File: src/rtl/branch_resolver_pkg.sv
// Shared definitions for the branch resolver slice.
//   PC_W        : width of PC, branch target and redirect address
//   cond_e      : branch condition encodings carried on branchCond
//   state_e     : resolver FSM states
//   redirect_addr() : absolute / PC-relative redirect computation
package branch_resolver_pkg;

  localparam int PC_W = 16;

  typedef enum logic [2:0] {
    COND_JMP  = 3'b000,  // unconditional
    COND_JE   = 3'b001,  // zf
    COND_JNE  = 3'b010,  // ~zf
    COND_JB   = 3'b011,  // cf
    COND_JA   = 3'b100,  // ~zf & ~cf
    COND_JAE  = 3'b101,  // ~cf
    COND_JBE  = 3'b110,  // zf | cf
    COND_RSVD = 3'b111   // never taken
  } cond_e;

  typedef enum logic [1:0] {
    ST_IDLE    = 2'd0,
    ST_WAIT    = 2'd1,
    ST_RESOLVE = 2'd2
  } state_e;

  // Relative targets are offsets from the instruction after the branch;
  // the sum wraps silently at 2^PC_W.
  function automatic logic [PC_W-1:0] redirect_addr(input logic            rel,
                                                    input logic [PC_W-1:0] target,
                                                    input logic [PC_W-1:0] pc);
    return rel ? (pc + PC_W'(1) + target) : target;
  endfunction

endpackage

File: src/rtl/branch_resolver_if.sv
// Bundle between decode/compare (master) and the branch resolver (slave).
//   compare side : compareSignal, flagValid, zf, cf
//   request side : branchReq, branchReady, branchCond, branchRel, target, pc
//   redirect     : resolveValid, taken, pcLoad, pcValue
interface branch_resolver_if
  import branch_resolver_pkg::*;
();

  logic            compareSignal;
  logic            flagValid;
  logic            zf;
  logic            cf;
  logic            branchReq;
  logic            branchReady;
  logic [2:0]      branchCond;
  logic            branchRel;
  logic [PC_W-1:0] target;
  logic [PC_W-1:0] pc;
  logic            resolveValid;
  logic            taken;
  logic            pcLoad;
  logic [PC_W-1:0] pcValue;

  // Driven by decode/compare and fetch-side observers.
  modport master (
    output compareSignal, flagValid, zf, cf,
    output branchReq, branchCond, branchRel, target, pc,
    input  branchReady, resolveValid, taken, pcLoad, pcValue
  );

  // The resolver itself.
  modport slave (
    input  compareSignal, flagValid, zf, cf,
    input  branchReq, branchCond, branchRel, target, pc,
    output branchReady, resolveValid, taken, pcLoad, pcValue
  );

endinterface

File: src/rtl/branch_resolver_cond_eval.sv
// Combinational branch condition evaluator.
//   cond_i  : branch condition encoding (cond_e)
//   zf_i    : zero flag
//   cf_i    : carry / unsigned-below flag
//   taken_o : 1 when the condition holds
module branch_cond_eval
  import branch_resolver_pkg::*;
(
  input  logic [2:0] cond_i,
  input  logic       zf_i,
  input  logic       cf_i,
  output logic       taken_o
);

  always_comb begin
    // NOTE: a default assignment before the case keeps every path driven, so no latch is inferred.
    taken_o = 1'b0;
    case (cond_i)
      COND_JMP:  taken_o = 1'b1;
      COND_JE:   taken_o = zf_i;
      COND_JNE:  taken_o = ~zf_i;
      COND_JB:   taken_o = cf_i;
      COND_JA:   taken_o = ~zf_i & ~cf_i;
      COND_JAE:  taken_o = ~cf_i;
      COND_JBE:  taken_o = zf_i | cf_i;
      default:   taken_o = 1'b0;  // COND_RSVD
    endcase
  end

endmodule

File: src/rtl/branch_resolver.sv
// Branch resolver: holds the comparator flags, resolves branch requests
// against them and issues a registered PC redirect to fetch.
//   clk  : clock, all state on rising edge
//   rst  : synchronous, active-high reset
//   br   : slave side of branch_resolver_if (compare flags, branch request,
//          registered resolveValid/taken/pcLoad/pcValue redirect)
module branch_resolver
  import branch_resolver_pkg::*;
(
  input  logic               clk,
  input  logic               rst,
  branch_resolver_if.slave   br
);

  state_e          state_q;
  logic [2:0]      cond_q;
  logic            zf_q;
  logic            cf_q;
  logic            cmp_pending_q;
  logic            ready_q;
  logic            resolve_valid_q;
  logic            taken_q;
  logic            pc_load_q;
  logic [PC_W-1:0] pc_value_q;

  logic       eval_zf;
  logic       eval_cf;
  logic [2:0] eval_cond;
  logic       eval_taken;
  logic       accept;
  logic       resolve_now;

  always_comb begin
    // Fresh flags arriving this cycle always win over the stored copy.
    eval_zf   = br.flagValid ? br.zf : zf_q;
    eval_cf   = br.flagValid ? br.cf : cf_q;
    // In IDLE the request is evaluated straight off the bus; in WAIT the
    // latched condition is re-evaluated once the flags land.
    eval_cond = (state_q == ST_IDLE) ? br.branchCond : cond_q;
    accept    = ready_q & br.branchReq;
    // Unconditional/reserved branches never depend on flags, so they never stall.
    resolve_now = (br.branchCond == COND_JMP) || (br.branchCond == COND_RSVD) ||
                  !cmp_pending_q || br.flagValid;
  end

  branch_cond_eval u_cond_eval (
    .cond_i  (eval_cond),
    .zf_i    (eval_zf),
    .cf_i    (eval_cf),
    .taken_o (eval_taken)
  );

  // NOTE: all state updates use non-blocking assignments, and the synchronous reset is the first branch of the clocked block.
  always_ff @(posedge clk) begin
    if (rst) begin
      state_q         <= ST_IDLE;
      cond_q          <= 3'b000;
      zf_q            <= 1'b0;
      cf_q            <= 1'b0;
      cmp_pending_q   <= 1'b0;
      ready_q         <= 1'b1;  // mirrors IDLE, so a request can be taken right after reset
      resolve_valid_q <= 1'b0;
      taken_q         <= 1'b0;
      pc_load_q       <= 1'b0;
      pc_value_q      <= '0;
    end else begin
      if (br.flagValid) begin
        zf_q <= br.zf;
        cf_q <= br.cf;
      end

      // A compare issued in the same cycle as a flag return is a new
      // outstanding compare, so set wins over clear.
      if (br.compareSignal) begin
        cmp_pending_q <= 1'b1;
      end else if (br.flagValid) begin
        cmp_pending_q <= 1'b0;
      end

      // Redirect strobes are single-cycle pulses unless set below.
      resolve_valid_q <= 1'b0;
      taken_q         <= 1'b0;
      pc_load_q       <= 1'b0;

      case (state_q)
        ST_IDLE: begin
          if (accept) begin
            cond_q     <= br.branchCond;
            pc_value_q <= redirect_addr(br.branchRel, br.target, br.pc);
            ready_q    <= 1'b0;
            if (resolve_now) begin
              state_q         <= ST_RESOLVE;
              resolve_valid_q <= 1'b1;
              taken_q         <= eval_taken;
              pc_load_q       <= eval_taken;
            end else begin
              state_q <= ST_WAIT;
            end
          end
        end

        ST_WAIT: begin
          if (br.flagValid) begin
            state_q         <= ST_RESOLVE;
            resolve_valid_q <= 1'b1;
            taken_q         <= eval_taken;
            pc_load_q       <= eval_taken;
          end
        end

        ST_RESOLVE: begin
          state_q <= ST_IDLE;
          ready_q <= 1'b1;
        end

        default: begin
          state_q <= ST_IDLE;
          ready_q <= 1'b1;
        end
      endcase
    end
  end

  assign br.branchReady  = ready_q;
  assign br.resolveValid = resolve_valid_q;
  assign br.taken        = taken_q;
  assign br.pcLoad       = pc_load_q;
  assign br.pcValue      = pc_value_q;

endmodule

File: src/flat_wrapper.sv
// flat-port wrapper written by rule: the top's interface ports become plain ports
module branch_resolver_flat import branch_resolver_pkg::*;
  (clk, rst, br_compareSignal, br_flagValid, br_zf, br_cf, br_branchReq, br_branchCond, br_branchRel, br_target, br_pc, br_branchReady, br_resolveValid, br_taken, br_pcLoad, br_pcValue);
  branch_resolver_if br_i ();
  input  logic clk;
  input  logic rst;
  input wire logic [$bits(br_i.compareSignal)-1:0] br_compareSignal;
  input wire logic [$bits(br_i.flagValid)-1:0] br_flagValid;
  input wire logic [$bits(br_i.zf)-1:0] br_zf;
  input wire logic [$bits(br_i.cf)-1:0] br_cf;
  input wire logic [$bits(br_i.branchReq)-1:0] br_branchReq;
  input wire logic [$bits(br_i.branchCond)-1:0] br_branchCond;
  input wire logic [$bits(br_i.branchRel)-1:0] br_branchRel;
  input wire logic [$bits(br_i.target)-1:0] br_target;
  input wire logic [$bits(br_i.pc)-1:0] br_pc;
  output wire logic [$bits(br_i.branchReady)-1:0] br_branchReady;
  output wire logic [$bits(br_i.resolveValid)-1:0] br_resolveValid;
  output wire logic [$bits(br_i.taken)-1:0] br_taken;
  output wire logic [$bits(br_i.pcLoad)-1:0] br_pcLoad;
  output wire logic [$bits(br_i.pcValue)-1:0] br_pcValue;
  assign br_i.compareSignal = br_compareSignal;
  assign br_i.flagValid = br_flagValid;
  assign br_i.zf = br_zf;
  assign br_i.cf = br_cf;
  assign br_i.branchReq = br_branchReq;
  assign br_i.branchCond = br_branchCond;
  assign br_i.branchRel = br_branchRel;
  assign br_i.target = br_target;
  assign br_i.pc = br_pc;
  assign br_branchReady = br_i.branchReady;
  assign br_resolveValid = br_i.resolveValid;
  assign br_taken = br_i.taken;
  assign br_pcLoad = br_i.pcLoad;
  assign br_pcValue = br_i.pcValue;
  branch_resolver u_core (.clk(clk), .rst(rst), .br(br_i));
endmodule
File: config.mk
export PLATFORM = ihp-sg13g2
export DESIGN_NAME = branch_resolver_flat
export DESIGN_NICKNAME = d
export VERILOG_FILES = /design/src/rtl/branch_resolver_pkg.sv /design/src/rtl/branch_resolver_if.sv /design/src/rtl/branch_resolver_cond_eval.sv /design/src/rtl/branch_resolver.sv /design/src/flat_wrapper.sv
export SDC_FILE = /design/constraint.sdc
export NUM_CORES = 1
export LEC_CHECK = 0
export ABC_AREA = 1
export BUFFER_PORTS_ARGS = -buffer_cell sg13g2_buf_4
export CAP_MARGIN = 20
export CORE_MARGIN = 20
export CORE_UTILIZATION = 45
export CTS_BUF_LIST = sg13g2_buf_4 sg13g2_buf_8
export DETAILED_ROUTE_END_ITERATION = 16
export MAX_ROUTING_LAYER = Metal4
export PLACE_DENSITY = 0.7
export SYNTH_ARGS = -nofsm -noshare
export SYNTH_HDL_FRONTEND = slang
export SYNTH_SLANG_ARGS = --single-unit
File: constraint.sdc
create_clock -name clk -period 1.9 [get_ports clk]
set_clock_uncertainty 0.05 [all_clocks]
set_input_delay 0.38 -clock clk [delete_from_list [all_inputs] [get_ports clk]]
set_output_delay 0.38 -clock clk [all_outputs]
set_load 0.005 [all_outputs]
## Word level (Yosys, flattened, before mapping)

Index checks and enable logic that the tools add are counted.

- Flip-flop bits (word level): 27
- Bits in latches: 0
- Memory bits (writable): 0
- ROM bits: 0
- Input bits: 43
- Output and inout port bits: 20
- Word-level logic and storage cells: 59
- Memories kept: 0

- Add/subtract/negate cells: 2
- $mul: 0
- Div/mod/pow operators: 0
- Order comparisons: 0
- Eq/ne operators: 10
- Shift operators: 0
- Muxes and demuxes: 21
- Bitwise operators: 6
- Reductions and logical operators: 11

Operators by type and width:

| operator | number |
|---|---|
| $add A16 B1 Y16 const B | 1 |
| $add A16 B16 Y16 | 1 |
| $mux W16 | 1 |
| $eq A3 B3 Y1 const B | 4 |
| $mux W1 | 11 |
| $pmux W1 S7 | 1 |
| $eq A3 B2 Y1 const B | 2 |
| $logic_not A3 Y1 | 2 |
| $mux W2 | 3 |
| $pmux W1 S2 | 3 |
| $reduce_and A2 Y1 | 3 |
| $pmux W2 S2 | 1 |
| $eq A3 B1 Y1 const B | 1 |
| $logic_or A1 B1 Y1 | 3 |
| $mux W3 | 1 |
| $not A1 Y1 | 3 |
| $and A1 B1 Y1 | 2 |
| $eq A2 B1 Y1 const B | 1 |
| $logic_not A2 Y1 | 1 |
| $ne A2 B1 Y1 const B | 1 |
| $ne A2 B2 Y1 const B | 1 |
| $reduce_bool A2 Y1 | 1 |
| $logic_not A1 Y1 | 1 |
| $or A1 B1 Y1 | 1 |

## Logic depth before layout (Yosys ltp)

Gate-level depths: netlist of the first run.

- Depth after elaboration: 7
- Mapped depth: 23
- Gate-level depth less buffers: 23

## By module

A second synthesis of the first run with hierarchy kept.

- Cell total of the unflattened synthesis: 287
- Area total of the unflattened synthesis: 3536.3 µm²

Modules (own cells, without submodules):

| module | times used | cells an instance | area an instance (µm²) |
|---|---|---|---|
| branch_resolver | 1 | 273 | 3409.3 |
| branch_cond_eval | 1 | 14 | 127.0 |

## Worst setup path before layout of the first run

Ideal clock, no wire load.

- Kind: input port to flip-flop
- Start point: input br_pc[0]
- End point: register u_core.pc_value_q[14], in the netlist u_core.br.pcValue[14]
- Library setup time: 0.121 ns
- Arrival time: 1.645 ns
- Required time: 1.729 ns
- Setup slack: 0.084 ns
- Cell stages on the path: 21
- Path through: nor2_2 > o21ai_1 > nand2_1 > nand2_2 > nand2_2 > nand3_1 > nand3_1 > nand2_2 > nand3_1 > nand2_1 > nand2b_2 > nand2b_2 > nand3_1 > nand2_2 > nand3_1 > nand2_1 > nand2_1 > nand2_1 > nand3_1 > nand2_1 > a21oi_2

- Longest elaborated chain between the ends: 3

Ends and longest elaborated chain:

| item | RTL line | RTL |
|---|---|---|
| from (decl) | flat_wrapper.sv:15 | `input wire logic [$bits(br_i.pc)-1:0] br_pc;` |
| $add A16 B1 Y16 | branch_resolver_pkg.sv:32 | `return rel ? (pc + PC_W'(1) + target) : target;` |
| $add A16 B16 Y16 | branch_resolver_pkg.sv:32 |  |
| $mux W16 | branch_resolver_pkg.sv:32 |  |
| to (signal assigned) | branch_resolver.sv:89 | `pc_value_q <= redirect_addr(br.branchRel, br.target, br.pc);` |
| to (decl) | branch_resolver.sv:24 | `logic [PC_W-1:0] pc_value_q;` |

Every way passes these cells.
A chain may end at the register's enable or synchronous reset.

## Worst setup path in the final report of the first run

- Start point: input br_pc[1]
- End point: register u_core.pc_value_q[14], in the netlist u_core.br.pcValue[14]

Same word-level chain as after synthesis.

==> metrics, run 1 <==
combinational power share 0.249; Fin Hold WS 0.264 ns; max-slew violations 0; # IOs 63; global-route wire length before repair 11.9 mm; Die Width 128 um; Post-DP HPWL 6.32 mm; clock power share 0.155; Yosys warnings 1; sequential power share 0.596; row cnt 22; Core Util, Final 0.676; slowest stage cell on the critical path o21ai_1; startpoint types primary input; post-route insts no fill 405; Required @ worst endpoint 1.93 ns; worst vdd ir 2520 uV; max incr delay on CP 0.12 ns; CTS tree done; setup ws final 0.0345 ns; Max Cap Viol 0; insertion delay to the later sink of the worst-skew pair 0.20 ns; final wirelength 7.55 mm; NetSw 310 uW; critical path type in2reg; register area share after synthesis 0.377; CP Cell Sequence buf_16, nor2_2, o21ai_1, nand2_1, nand2_2, nand2_2, nand3_1, nand3_1, nand2_2, nand3_1, buf_1, nand2_2, nand2b_2, nand2b_2, nand3_1, nand2_2, nand3_1, nand2_1, nand2_1, nand2_1, nand3_1, nand2_1, a21oi_2; worst-margin pin slew 0.197 ns; port buffer count 62; Worst path most repeated cell nand3_1; type of the worst min-delay path reg2reg; Initial Util 0.480; Post-Syn Instances 281; P&R area growth vs syn 40.8%; vias per cell 4.98; average wire per cell in the routed design 18.6 um; Setup WS pre-CTS -0.147 ns; PwrDens 288 nW/um2; Root Driver buf_4; placed instance area 4700 um2; worst relative slew slack 0.921; # setup viols final 0; die area 16,500 um2; RSZ-0062 raised after global routing yes; CP Capture Type flop; post-route cell area 4940 um2; switching share of power 0.218; area of the mapped netlist 3510 um2; CTS sink count 27; cell family with most CP delay simple AND/OR/NAND/NOR gates; antenna viol nets, final 0; vias in the first global route 2,076; Buf/Inv on CP 2; Synth cell types 24; Tot GR Track Use 0.0880; core area 7300 um2; number of failing hold endpoints at the final stage 0; Fmax 0.536 GHz; Worst EP arrival 1.89 ns; final net count 449; ant diodes 0; 1st-iter DRT viols 60; via count 2,016; Tap Count 0; largest net degree at the start of global routing 9; synthesis-stage register bit count 27; CTS Hold Buffers Added 0; gpl congestion 0.622; Cells after DPL 389; status completed; Final Cycle Share 0.982; commonest cells after routing, fill and taps aside buf_4, nand2_1, a21oi_1, buf_1, inv_1; Clk pin slew, worst setup/hold paths 0.05 ns; DRC viols 0; maximum clock insertion buffer count 2; most common cell after layout, fill and taps aside buf_4; total grt overflow 0; H-tree levels 2; layout cell share with drive strength beyond 1 0.217; crit path max fanout 2; number of max-fanout violations in the final report 0; Power Internal 1.11 mW; P_leak 177 nW; antenna violations before repair 0; die height 128 um; CTS Buf Count 5; minimum clock period 1.87 ns; DR pass1 iterations 4; synthesized area per cell 12.5 um2
-- kinds of logic (layout without fill, tap and decap cells) --
logic type / Yosys count / after routing / share of synthesized area
buffers and inverters: 36 / 134 / 0.0724
other: 1 / 27 / 0.00207
DFF: 27 / 27 / 0.377
xor gates and xnor gates: 10 / 10 / 0.0414
AOI/OAI and AO/OA: 69 / 69 / 0.182
and+or+nand+nor: 138 / 138 / 0.325
-- power by group through the flow --
| stage | clock [mW] | sequential (mW) | combinational, mW |
|---|---|---|---|
| CTS | 0.228 | 0.850 | 0.337 |
| finish | 0.220 | 0.849 | 0.354 |
| detailed placement | 0 | 0.860 | 0.336 |
| global route | 0.249 | 0.852 | 0.396 |
| floorplan | 0 | 0.855 | 0.184 |
| global placement | 0 | 0.859 | 0.331 |
-- cell usage after synthesis --
library cell   n  share of area
nand2b_2       2         0.0083
nor2_2         2         0.0062
nor2_1        23          0.048
a21oi_1       38          0.098
and2_1         1         0.0026
xor2_1         5          0.021
a21oi_2        1         0.0041
buf_1          2         0.0041
nand2_2        9          0.028
nand2_1       61           0.13
nor2b_1        6          0.016
buf_4          6          0.025
o21ai_1       28          0.072
nand4_1        2         0.0062
xnor2_1        5          0.021
dfrbpq_1      27           0.38
tiehi          1         0.0021
nand3_1       16          0.041
or2_1          1         0.0026
nand2b_1       7          0.018
nor3_1         4          0.010
or2_2          4          0.012
a21o_1         2         0.0072
inv_1         28          0.043
-- worst min-delay path: stages, from the launching register on --
cell and delay (ns):
dfrbpq_1 0.19, nand3_1 0.05, o21ai_1 0.05
-- stage by stage --
step                      power [mW]  TNS (ns)
final                           1.42         0
after floorplan                 1.04         0
after global routing            1.50    -0.195
after global placement          1.19    -0.242
after detailed placement        1.20    -0.411
after CTS                       1.41         0
-- area by class of cell --
cell class	instances	area, um2
clock inverter	1	5.44
sequential	27	1320
inverter	28	152
clock buffer	5	72.6
multi-input combinational	217	1940
tie	27	196
timing repair buffer	100	1260
fill	402	2360
-- state kept, by name (all words and copies together), names as in the netlist --
register and count:
u_core.cond_q 3, u_core.cmp_pending_q 1, u_core.br.pcValue 16, u_core.state_q 2, u_core.zf_q 1, u_core.br.branchReady 1
u_core.cf_q 1, u_core.br.resolveValid 1, u_core.br.taken 1
-- per-layer routing --
metal   GRT usage  wire length (um)  vias up  part of all wire
Metal1          -                 -     1153                 -
Metal2      0.155              4190      848              0.55
Metal3      0.104              3290       15              0.44
Metal4          0                67        0            0.0089
Metal5          -                 0        -                 0
-- what timing repair did --
action,in CTS,in global routing
setup buffers,0,10
setup endpoints to repair,0,3
gates resized for setup,0,9
-- worst paths after layout --
check | endpoint | from | slack, ns | cells past startpoint
max | u_core.br.pcValue[14] | br_pc[1] | 0.03 | 23
min | u_core.cond_q[2] | u_core.cond_q[2] | 0.26 | 2
max reg2reg | u_core.br.pcValue[5] | u_core.state_q[1] | 0.50 | 9
min reg2reg | u_core.cond_q[2] | u_core.cond_q[2] | 0.26 | 2
Power figures use the tool's default switching activity.
==> inputs of run 2 (changes only) <==
--- a/config.mk
+++ b/config.mk
@@ -5,7 +5,7 @@
 export SDC_FILE = /design/constraint.sdc
 export NUM_CORES = 1
 export LEC_CHECK = 0
-export ABC_AREA = 1
+export ABC_AREA = 0
 export BUFFER_PORTS_ARGS = -buffer_cell sg13g2_buf_4
 export CAP_MARGIN = 20
 export CORE_MARGIN = 20
@@ -13,7 +13,7 @@
 export CTS_BUF_LIST = sg13g2_buf_4 sg13g2_buf_8
 export DETAILED_ROUTE_END_ITERATION = 16
 export MAX_ROUTING_LAYER = Metal4
-export PLACE_DENSITY = 0.7
+export PLACE_DENSITY = 0.69
 export SYNTH_ARGS = -nofsm -noshare
 export SYNTH_HDL_FRONTEND = slang
 export SYNTH_SLANG_ARGS = --single-unit
==> metrics, run 2 <==
status completed; worst relative slew slack 0.896; P_leak 239 nW; Post-DP HPWL 7.03 mm; hold path start u_core.cond_q[0]; CTS tree done; RSZ-0062 raised after global routing no; Required @ worst endpoint 1.92 ns; max incr delay on CP 0.24 ns; DR pass1 iterations 4; Clk pin slew, worst setup/hold paths 0.05 ns; largest net degree at the start of global routing 9; Setup WS pre-CTS 0.0443 ns; antenna violations before repair 0; largest cells by area after synthesis dfrbpq_1, nor2_1, xnor2_1; CP Capture Type flop; final net count 437; gpl congestion 0.656; Root Driver buf_4; setup TNS 0 ns; startpoint types primary input; area leader, netlist dfrbpq_1; commonest cells after routing, fill and taps aside buf_4, nor2_1, nand2_1; global-route wire length before repair 13.5 mm; Max Cap Viol 0; Buf/Inv on CP 3; top-count cell post-synth nor2_1; synthesized area per cell 13.5 um2; minimum clock period 1.68 ns; register area share after synthesis 0.333; synthesis-stage register bit count 27; Final Cycle Share 0.884; Tap Count 0; commonest cells in the netlist nor2_1, nand2_1, dfrbpq_1; most common cell after layout, fill and taps aside buf_4; Largest register FFs 16; # IOs 63; 1st-iter DRT viols 74; area of the mapped netlist 3980 um2; average wire per cell in the routed design 21.0 um; Main synth FF type dfrbpq_1; ant diodes 0; Die Width 134 um; Worst EP arrival 1.70 ns; RR Startpoint u_core.state_q[1]; row cnt 24; CTS Hold Buffers Added 0; port buffer count 62; maximum clock insertion buffer count 2; via count 2,184; number of max-fanout violations in the final report 0; layout cell share with drive strength beyond 1 0.186; Fmax 0.596 GHz; share of the synthesized area in the top cell type 0.333; slowest stage cell on the critical path a221oi_1; PwrDens 280 nW/um2; Worst path most repeated cell o21ai_1; DRC viols 0; # setup viols final 0; Initial Util 0.468; vias in the first global route 2,301; crit path max fanout 4; H-tree levels 2; setup ws final 0.221 ns; die height 134 um; Tot GR Track Use 0.0914; Yosys warnings 1; number of failing hold endpoints at the final stage 0; P&R area growth vs syn 28.6%; Post-CTS Resized 0; Overall Power 1.43 mW; CTS Buf Count 5; max-slew violations 0; CTS sink count 27; worst-margin pin slew 0.261 ns; total grt overflow 0; vias per cell 5.56; insertion delay to the later sink of the worst-skew pair 0.19 ns; Worst Setup SP br_pc[0]; worst vdd ir 4230 uV; critical path type in2reg; Setup Buffers After CTS 0; cell family with most CP delay compound AO/OA/AOI/OAI gates; Post-Syn Instances 295; CP Cell Sequence buf_4, o21ai_1, o21ai_1, a221oi_1, buf_1, o21ai_1, and4_1, buf_1, xnor2_1, nor2_1, xnor2_1, a21oi_1; type of the worst min-delay path reg2reg; final wirelength 8.24 mm; die area 18,000 um2; antenna viol nets, final 0; Synth cell types 33; core area 8490 um2
[run 2: worst min-delay path, cell delays in order (launching register included)]
cell	delay (ns)
dfrbpq_1	0.18
nand2_1	0.03
a21oi_1	0.06
[run 2: kinds of logic (layout without fill, tap and decap cells)]
| group | count (synthesis) | count (layout) | synth area share |
|---|---|---|---|
| AOI/OAI and AO/OA | 69 | 69 | 0.175 |
| buffers and inverters | 24 | 96 | 0.0534 |
| muxes | 9 | 9 | 0.0411 |
| other | 1 | 27 | 0.00182 |
| and+or+nand+nor | 142 | 142 | 0.312 |
| xor gates and xnor gates | 23 | 23 | 0.0839 |
| DFF | 27 | 27 | 0.333 |
[run 2: cell type report]
| type | count | area [um2] |
|---|---|---|
| clock buffers | 5 | 72.6 |
| clock inverters | 1 | 5.44 |
| fillers | 483 | 3370 |
| inverters | 11 | 59.9 |
| multi-input cells | 243 | 2430 |
| flip-flops and latches | 27 | 1320 |
| tie cells | 27 | 196 |
| repair buffers | 79 | 1030 |
[run 2: final timing paths]
path | cells past startpoint | slack, ns | end
min | 2 | 0.26 | u_core.cond_q[0]
max | 12 | 0.22 | u_core.br.pcValue[10]
max reg2reg | 6 | 0.53 | u_core.br.pcValue[6]
min reg2reg | 2 | 0.26 | u_core.cond_q[0]
[run 2: where the power goes]
group | internal [mW] | total, mW | switching [mW]
clock network | 0.0990 | 0.219 | 0.120
registers | 0.827 | 0.847 | 0.0197
logic | 0.191 | 0.369 | 0.178
total | 1.12 | 1.43 | 0.317
[run 2: stage by stage]
step / instances / util / area [um2] / hold WS [ns]
finish: 393 / 0.603 / 5120 / 0.258
global route: 393 / 0.603 / 5120 / 0.267
CTS: 393 / 0.603 / 5120 / 0.259
detailed placement: 387 / 0.593 / 5040 / 0.245
global placement: 387 / 0.593 / 5040 / 0.240
floorplan: 321 / - / 4170 / 0.227
[run 2: metal layers]
| layer | up-vias | GRT usage | part of all wire | routed length [um] |
|---|---|---|---|---|
| Metal2 | 931 | 0.173 | 0.56 | 4640 |
| Metal4 | 0 | 0 | 0.016 | 133 |
| Metal5 | - | - | 0 | 0 |
| Metal3 | 34 | 0.0985 | 0.42 | 3470 |
| Metal1 | 1219 | - | - | - |
